==> src/rtl/sag_pkg.sv <==
// Shared width constant and reference model for the
// 8-bit sheep-and-goats permutation.
package sag_pkg;

    localparam int SAG_W = 8;

    typedef logic [SAG_W-1:0] word_t;

    // Sequential model: sheep fill upward from bit 0,
    // goats fill downward from bit 7 (so goats end up reversed).
    function automatic word_t sag_ref(input word_t di, input word_t ci);
        word_t r;
        int    j;
        int    k;
        r = '0;
        j = 0;
        k = SAG_W - 1;
        for (int i = 0; i < SAG_W; i++) begin
            if (ci[i]) begin
                r[j] = di[i];
                j++;
            end else begin
                r[k] = di[i];
                k--;
            end
        end
        return r;
    endfunction

endpackage

==> src/rtl/sag8_if.sv <==
// Operand/result bundle for the sheep-and-goats unit.
// master drives operands, slave produces the result.
interface sag8_if;
    import sag_pkg::*;

    logic  in_valid;
    word_t di;
    word_t ci;
    logic  out_valid;
    word_t dout;

    modport master (
        output in_valid, di, ci,
        input  out_valid, dout
    );

    modport slave (
        input  in_valid, di, ci,
        output out_valid, dout
    );

endinterface

==> src/rtl/sag_prefix_cnt.sv <==
// Prefix popcounts of the control word: s[i] counts the
// sheep strictly below bit i. Bit 7 of ci never matters.
module sag_prefix_cnt
    import sag_pkg::*;
(
    input  logic [SAG_W-2:0]      ci_i,
    output logic [SAG_W-1:0][2:0] s_o
);

    // Running sum of sheep below each bit position.
    always_comb begin
        s_o    = '0;
        s_o[0] = 3'd0;
        for (int i = 0; i < SAG_W - 1; i++) begin
            s_o[i+1] = s_o[i] + {2'b00, ci_i[i]};
        end
    end

endmodule

==> src/rtl/sag8.sv <==
// 8-bit sheep-and-goats permutation with a single
// registered output stage (latency 1, one op per cycle).
module sag8
    import sag_pkg::*;
(
    input  logic  clk,
    input  logic  rst,
    sag8_if.slave bus
);

    logic [SAG_W-1:0][2:0]       s;
    logic [SAG_W-1:0][2:0]       dest;
    logic [SAG_W-1:0][SAG_W-1:0] sel;
    word_t                       dout_d;
    word_t                       dout_q;
    logic                        valid_q;

    sag_prefix_cnt u_cnt (
        .ci_i (bus.ci[SAG_W-2:0]),
        .s_o  (s)
    );

    // Destination of each input bit; the top bit lands on s[7]
    // whether it is a sheep or a goat, so ci[7] is not consulted.
    always_comb begin
        dest = '0;
        for (int i = 0; i < SAG_W - 1; i++) begin
            dest[i] = bus.ci[i] ? s[i]
                                : s[i] + 3'(SAG_W - 1 - i);
        end
        dest[SAG_W-1] = s[SAG_W-1];
    end

    // Scatter: each output bit ORs the inputs whose
    // destination selects it (exactly one per output).
    always_comb begin
        sel    = '0;
        dout_d = '0;
        for (int o = 0; o < SAG_W; o++) begin
            for (int i = 0; i < SAG_W; i++) begin
                sel[o][i] = (dest[i] == 3'(o));
            end
            dout_d[o] = |(sel[o] & bus.di);
        end
    end

    // Result register: capture on valid, hold data on bubbles.
    always_ff @(posedge clk) begin
        if (rst) begin
            valid_q <= 1'b0;
            dout_q  <= '0;
        end else begin
            valid_q <= bus.in_valid;
            if (bus.in_valid) begin
                dout_q <= dout_d;
            end
        end
    end

    assign bus.out_valid = valid_q;
    assign bus.dout      = dout_q;

endmodule

==> src/flat_wrapper.sv <==
// flat-port wrapper written by rule: the top's interface ports become plain ports
module sag8_flat import sag_pkg::*;
  (clk, rst, bus_in_valid, bus_di, bus_ci, bus_out_valid, bus_dout);
  sag8_if bus_i ();
  input  logic clk;
  input  logic rst;
  input wire logic [$bits(bus_i.in_valid)-1:0] bus_in_valid;
  input wire logic [$bits(bus_i.di)-1:0] bus_di;
  input wire logic [$bits(bus_i.ci)-1:0] bus_ci;
  output wire logic [$bits(bus_i.out_valid)-1:0] bus_out_valid;
  output wire logic [$bits(bus_i.dout)-1:0] bus_dout;
  assign bus_i.in_valid = bus_in_valid;
  assign bus_i.di = bus_di;
  assign bus_i.ci = bus_ci;
  assign bus_out_valid = bus_i.out_valid;
  assign bus_dout = bus_i.dout;
  sag8 u_core (.clk(clk), .rst(rst), .bus(bus_i));
endmodule
==> config.mk <==
export PLATFORM = ihp-sg13g2
export DESIGN_NAME = sag8_flat
export DESIGN_NICKNAME = d
export VERILOG_FILES = /design/src/rtl/sag_pkg.sv /design/src/rtl/sag8_if.sv /design/src/rtl/sag_prefix_cnt.sv /design/src/rtl/sag8.sv /design/src/flat_wrapper.sv
export SDC_FILE = /design/constraint.sdc
export NUM_CORES = 1
export LEC_CHECK = 0
export BUFFER_PORTS_ARGS = -buffer_cell sg13g2_buf_2
export CAP_MARGIN = 15
export CORE_UTILIZATION = 53
export CTS_CLUSTER_DIAMETER = 100
export DETAILED_ROUTE_END_ITERATION = 16
export PLACE_DENSITY_LB_ADDON = 0.2
export RECOVER_POWER = 100
export SYNTH_ARGS = -nofsm -noshare
export SYNTH_HDL_FRONTEND = slang
export SYNTH_SLANG_ARGS = --single-unit
export TNS_END_PERCENT = 1
==> constraint.sdc <==
create_clock -name clk -period 1.2 [get_ports clk]
set_input_delay 0.06 -clock clk [delete_from_list [all_inputs] [get_ports clk]]
set_output_delay 0.06 -clock clk [all_outputs]
set_load 0.02 [all_outputs]
==> results by group, run 1 <==
Outcome
  – Status: completed

Critical path
  – Crit path arrival time: approximately 1.2 ns
  – CP endpoint kind: flip-flop
  – Register-to-Register Path Depth: 2
  – Worst path cell trace: buf_16 > buf_1 > nor2b_1 > a22oi_1 > o21ai_1 > a21o_1 > a221oi_1 > buf_2 > buf_2 > a22oi_1 > a21o_1 > a21oi_1
  – CP max-delay cell: a221oi_1
  – Flop2flop setup slack: roughly 0.75 ns
  – Worst EP required: between 1 and 1.5 ns
  – FF-to-FF End: u_core.bus.dout[6]$_SDFFE_PP0P_
  – Reg2reg start: u_core.bus.dout[6]$_SDFFE_PP0P_
  – Worst setup path start: bus_ci[1]
  – CP max stage delay: 0.16 ns
  – CP Class: in -> reg
  – Worst setup SP type: input port
  – Max FO, Critical Path: 5

Finish
  – Post-route cell area: 3520 sq um
  – Area Overhead vs Synth: 36.6%
  – Most frequent cells in the layout: buf_1, o21ai_1, buf_2
  – Footprint of the multi-input gates: 1940 sq um
  – Fill cells: 255
  – Commonest non-fill, non-tap cell in the layout: buf_1
  – Share of cells above drive strength 1: 0.135
  – Register area: 441 sq um
  – # diodes: 0
  – Nets: roughly 360

Die
  – Core area: between 4000 and 5000 sq um
  – Row count: 18
  – Die area: 11,000 sq um
  – Tapcell Cnt: 0
  – Die height: around 100 um
  – IO Pins: 28
  – DIE WIDTH: roughly 100 um
  – Initial Util: 0.547

Global route
  – GRT Overall Usage: 0.0873
  – Congestion Overflow GR: 0
  – First-pass GRT wire length: ~11,000 um
  – Pin count of the biggest net entering global routing: 9
  – Initial antenna violation count: 0
  – Vias in the first global route: between 1,500 and 2,000

Power and ir drop
  – VDD IR max: ~4.1 mV
  – Power Dens Cells: roughly 300 nW/um^2
  – Pleak: ~90 nW

Clocking
  – Clk buf depth: 2
  – Clock slew at reported path FFs: roughly 0.06 ns
  – Clock buffer count from CTS: 3
  – CTS tree: done
  – H-tree depth: 1
  – Clock Latency Late Sink: roughly 0.16 ns
  – Root Buffer Master: buf_2
  – Num Clock Sinks: 9

STA
  – Max-slew headroom at the worst pin: 0.917
  – Skew final: 0 ns
  – F_max: 840 MHz
  – Final Hold Vio Count: 0
  – Post-route minimum period: roughly 1.2 ns
  – Fin crit share: 0.992
  – Worst Tran Pin Value: between 0.2 and 0.25 ns
  – RSZ-0062 raised after global routing: true
  – Finish-stage setup viols: 0
  – Slew Viols, Final: 0
  – Max-fanout violation count: 0
  – Worst hold slack: about 0.017 ns

Logic synthesis
  – Ys Warns: 1
  – Register area share after synthesis: 0.171
  – Most common flop cell mapped by yosys: dfrbpq_1
  – Mapped Area: around 2600 sq um
  – Synth Instances: 230
  – Top-area cell type share of the netlist area: 0.171
  – FF+latch count, synth: 9
  – Syn avg cell area: ~11 sq um
  – Synth unique cells: 31
  – Post-synth top area cell: dfrbpq_1
  – Synth top area cells: dfrbpq_1, o21ai_1, a21oi_1

Route
  – Wirelength, routed: about 6600 um
  – WL/cell: around 19 um
  – ANT nets after route: 0
  – DRC Markers: 0
  – DRT Pass-1 Iters: 4
  – Via/cell ratio: about 5.9
  – Via count: around 2,000
  – Initial DRC count: approximately 150

Place
  – Hpwl dp: ~5500 um
  – Placer Congestion: between 0.4 and 0.5
  – Port Buf Inserts: 26
  – Dpl cell area: around 3300 sq um

Min path
  – Hold EP: u_core.bus.out_valid$_SDFF_PP0_
  – Hold Path Depth: 2
  – Min-Delay Path Class: in -> reg
  – Worst hold start: rst

Run
  – Maxcap violations: 0
[cell type report]
| type | count | area share |
|---|---|---|
| Timing Repair Buffer | 117 | 0.278 |
| Clock buffer | 3 | 0.00774 |
| Multi-Input combinational cell | 192 | 0.551 |
| Tie cell | 9 | 0.0186 |
| Inverter | 11 | 0.0170 |
| Clock inverter | 1 | 0.00155 |
| Sequential cell | 9 | 0.125 |
[layer usage]
metal / wire length, um / vias up / track usage
Metal5: 0 / - / 0
Metal4: 363 / 0 / 0.00135
Metal3: 2900 / 72 / 0.135
Metal2: 3290 / 900 / 0.225
Metal1: - / 1034 / -
[stage by stage]
stage                     worst slack (ns)  utilization  setup TNS (ns)  power, mW  instances
after detailed placement            -0.183        0.711           -1.02      0.911        331
after CTS                          0.00105        0.718               0       1.03        335
final                               0.0102        0.748               0       1.06        342
after floorplan                    -0.0902            -          -0.273      0.733        238
after global placement              -0.176        0.711          -0.850      0.900        331
after global routing               -0.0531        0.748          -0.239       1.13        342
[synth_stat cells, types with 4 or more instances]
cell	count
a21o_1	9
xor2_1	5
nand3_1	15
o21ai_1	34
buf_1	8
a221oi_1	7
buf_2	6
nand2_1	24
nor2b_1	9
nor3_1	4
a22oi_1	9
xnor2_1	5
dfrbpq_1	9
and2_1	6
inv_1	11
nand2b_1	5
nor2_1	15
a21oi_1	24
[where the power goes]
| group | internal (mW) | switching (mW) |
|---|---|---|
| Sequential | 0.433 | 0.00734 |
| Clock | 0.0523 | 0.0694 |
| Combinational | 0.222 | 0.272 |
| Total | 0.707 | 0.349 |
[critical path: cells and delay by family]
family | cells | cell delay (ns)
simple gates | 1 | 0.09
buf+inv | 4 | 0.39
compound gates | 7 | 0.68
[timing repair]
| action | in CTS | in global routing |
|---|---|---|
| endpoints found under the setup margin | 0 | 8 |
| hold buffers | 0 | 0 |
| gates resized for setup | 0 | 17 |
| setup buffers | 0 | 7 |
[sequential cells by signal, summed over array words and instances (netlist names)]
signal	count
u_core.bus.dout	8
u_core.bus.out_valid	1
[worst max path at each step]
stage / endpoint / depth (start not counted)
after global placement: u_core.bus.dout[7]$_SDFFE_PP0P_ / 9
after detailed placement: u_core.bus.dout[7]$_SDFFE_PP0P_ / 9
after CTS: u_core.bus.dout[7]$_SDFFE_PP0P_ / 9
final: u_core.bus.dout[6]$_SDFFE_PP0P_ / 12
after floorplan: u_core.bus.dout[7]$_SDFFE_PP0P_ / 9
after global routing: u_core.bus.dout[5]$_SDFFE_PP0P_ / 11
[kinds of logic after synthesis]
logic type | share of synthesized area
AOI/OAI and AO/OA | 0.326
muxes | 0.0289
and+or+nand+nor | 0.324
other | 0.00282
buffers and inverters | 0.0909
xor gates and xnor gates | 0.0564
DFF | 0.171
Note: power is estimated with default switching activity, not from simulation.
==> inputs of run 2 (changes only) <==
--- a/config.mk
+++ b/config.mk
@@ -10,6 +10,7 @@
 export CORE_UTILIZATION = 53
 export CTS_CLUSTER_DIAMETER = 100
 export DETAILED_ROUTE_END_ITERATION = 16
+export MAX_ROUTING_LAYER = Metal4
 export PLACE_DENSITY_LB_ADDON = 0.2
 export RECOVER_POWER = 100
 export SYNTH_ARGS = -nofsm -noshare
==> run 2 against run 1 <==
Largest cell class unchanged; non-clock buffer count stayed put; critical path type unchanged; combinational power barely moved; maximum frequency fell by 0.64%; critical endpoint is now u_core.bus.dout[7]$_SDFFE_PP0P_.
==> results by group, run 2 (synthesized netlist as in run 1, its figures left out) <==
Place
  – Port Buf Inserts: 26 (unchanged)
  – Hpwl dp: 5480 um (unchanged)
  – Placer Congestion: 0.610 (+23%)
  – Worst slack, placed: -0.183 ns (unchanged)
  – Dpl cell area: 3340 sq um (unchanged)

Route
  – ANT nets after route: 0 (unchanged)
  – Metal4 wire len: 328 um (-9.6%)
  – Wirelength, routed: 6560 um (about the same)
  – WL/cell: 19.2 um (about the same)
  – DRT Pass-1 Iters: 4 (unchanged)
  – Via count: 2,017 (+0.55%)
  – DRC Markers: 0 (unchanged)
  – Via/cell ratio: 5.90 (+0.55%)
  – Initial DRC count: 179 (+16%)
  – DR WL Metal3: 2880 um (-0.86%)
  – Metal2 wire length: 3350 um (+1.9%)

STA
  – F_max: 835 MHz (-0.64%)
  – Post-route setup slack: 0.00256 ns (-0.00764 ns)
  – RSZ-0062 raised after global routing: true
  – Finish-stage setup viols: 0 (unchanged)
  – Skew final: 0 ns (unchanged)
  – Post-route minimum period: 1.20 ns (+0.00764 ns)
  – Fin crit share: 0.998 (+0.00637)
  – Final TNS setup: 0 ns (unchanged)
  – Max-slew headroom at the worst pin: 0.919 (+0.00168)
  – Worst Tran Pin Value: 0.204 ns (-0.00421 ns)
  – Final Hold Vio Count: 0 (unchanged)
  – Max-fanout violation count: 0 (unchanged)
  – Slew Viols, Final: 0 (unchanged)

Finish
  – Post-route cell area: 3520 sq um (unchanged)
  – Largest register FFs: 8 (unchanged)
  – Most frequent cells in the layout: buf_1, o21ai_1, buf_2
  – Share of cells above drive strength 1: 0.135 (unchanged)
  – Fill cells: 255 (unchanged)
  – # diodes: 0 (unchanged)
  – Register area: 441 sq um (unchanged)
  – Area Overhead vs Synth: 36.6% (unchanged)
  – Commonest non-fill, non-tap cell in the layout: buf_1
  – Nets: 362 (unchanged)
  – Footprint of the multi-input gates: 1940 sq um (unchanged)

Clocking
  – Clock Latency Late Sink: 0.16 ns (about the same)
  – Clock buffer count from CTS: 3 (unchanged)
  – Hold-fix buffers at CTS: 0 (unchanged)
  – Num Clock Sinks: 9 (unchanged)
  – Root Buffer Master: buf_2
  – CTS tree: done
  – Clk buf depth: 2 (unchanged)
  – Clock slew at reported path FFs: 0.06 ns (about the same)
  – H-tree depth: 1 (unchanged)

Power and ir drop
  – Sequential share of power: 0.418 (about the same)
  – Logic pwr share: 0.468 (about the same)
  – P_sw: 0.346 mW (-0.71%)
  – Power Dens Cells: 299 nW/um^2 (-0.22%)
  – VDD IR max: 4.06 mV (about the same)
  – Sw frac: 0.329 (-0.00162)
  – Internal power: 0.707 mW (about the same)
  – Pleak: 89.9 nW (unchanged)
  – Clock Power Share: 0.113 (-0.002)

Die
  – Die area: 11,000 sq um (unchanged)
  – Initial Util: 0.547 (unchanged)
  – Tapcell Cnt: 0 (unchanged)
  – DIE WIDTH: 105 um (unchanged)
  – Row count: 18 (unchanged)
  – Die height: 105 um (unchanged)
  – Core area: 4700 sq um (unchanged)
  – IO Pins: 28 (unchanged)

Critical path
  – CP Class: in -> reg
  – Worst setup SP type: input port
  – Buf/Inv on CP: 2 (-2)
  – Worst EP required: 1.25 ns (about the same)
  – Flop2flop setup slack: 0.74 ns (about the same)
  – CP max stage delay: 0.21 ns (+0.05 ns)
  – Worst path cell trace: buf_2 > xor2_1 > buf_1 > xnor2_1 > xor2_1 > mux2_2 > and2_1 > a221oi_1 > nor2_1
  – CP delay by family, top: XOR/XNOR gates
  – Max FO, Critical Path: 7 (+2)
  – Crit path arrival time: 1.25 ns (+0.02 ns)
  – CP max-delay cell: mux2_2
  – CP endpoint kind: flip-flop
  – Top cell by count, worst path: xor2_1

Run
  – Maxcap violations: 0 (unchanged)

Global route
  – Congestion Overflow GR: 0 (unchanged)
  – First-pass GRT wire length: 11,100 um (+0.65%)
  – Metal2 usage: 0.227 (+0.00181)
  – GR Util Metal4: 0.00135 (unchanged)
  – Pin count of the biggest net entering global routing: 9 (unchanged)
  – Vias in the first global route: 1,918 (+0.37%)
  – Grt Metal3 use: 0.134 (-0.00100)
  – Initial antenna violation count: 0 (unchanged)
  – Busiest grt layer: Metal2
  – GRT Overall Usage: 0.122 (+0.0347)

Min path
  – Min-Delay Path Class: in -> reg

Outcome
  – Status: completed
## run 2: worst paths after layout
check,endpoint,startpoint,cells after the start
min,u_core.bus.out_valid$_SDFF_PP0_,rst,2
min reg2reg,u_core.bus.dout[0]$_SDFFE_PP0P_,u_core.bus.dout[0]$_SDFFE_PP0P_,2
max,u_core.bus.dout[7]$_SDFFE_PP0P_,bus_ci[3],9
max reg2reg,u_core.bus.dout[6]$_SDFFE_PP0P_,u_core.bus.dout[6]$_SDFFE_PP0P_,2
## run 2: layer usage
| metal | vias to the layer above | share of wire |
|---|---|---|
| Metal1 | 1034 | - |
| Metal2 | 916 | 0.51 |
| Metal3 | 67 | 0.44 |
| Metal4 | 0 | 0.050 |
| Metal5 | - | 0 |
## run 2: power groups by stage
| stage | Combinational (mW) | Sequential, mW | Clock, mW |
|---|---|---|---|
| final | 0.494 | 0.441 | 0.119 |
| after global routing | 0.546 | 0.441 | 0.140 |
| after CTS | 0.465 | 0.441 | 0.123 |
| after detailed placement | 0.463 | 0.447 | 0 |
| after global placement | 0.453 | 0.446 | 0 |
| after floorplan | 0.272 | 0.461 | 0 |
## run 2: area by class of cell
cell class / instances / share of cell area
multi-input cells: 192 / 0.551
flip-flops and latches: 9 / 0.125
clock inverters: 1 / 0.00155
tie cells: 9 / 0.0186
clock buffers: 3 / 0.00774
repair buffers: 117 / 0.278
inverters: 11 / 0.0170
## run 2: repair_timing
action	in CTS	in global routing
setup buffers	0	7
setup endpoints to repair	0	8
resized for setup	0	17
## run 2: stage by stage
| step | std cells | hold WS [ns] | util | power, mW |
|---|---|---|---|---|
| 2_1_floorplan | 238 | 0.113 | - | 0.733 |
| 3_3_place_gp | 331 | 0.196 | 0.711 | 0.900 |
| 3_5_place_dp | 331 | 0.196 | 0.711 | 0.911 |
| 4_1_cts | 335 | 0.0155 | 0.718 | 1.03 |
| 5_1_grt | 342 | 0.00496 | 0.748 | 1.13 |
| 6_report | 342 | 0.0170 | 0.748 | 1.05 |
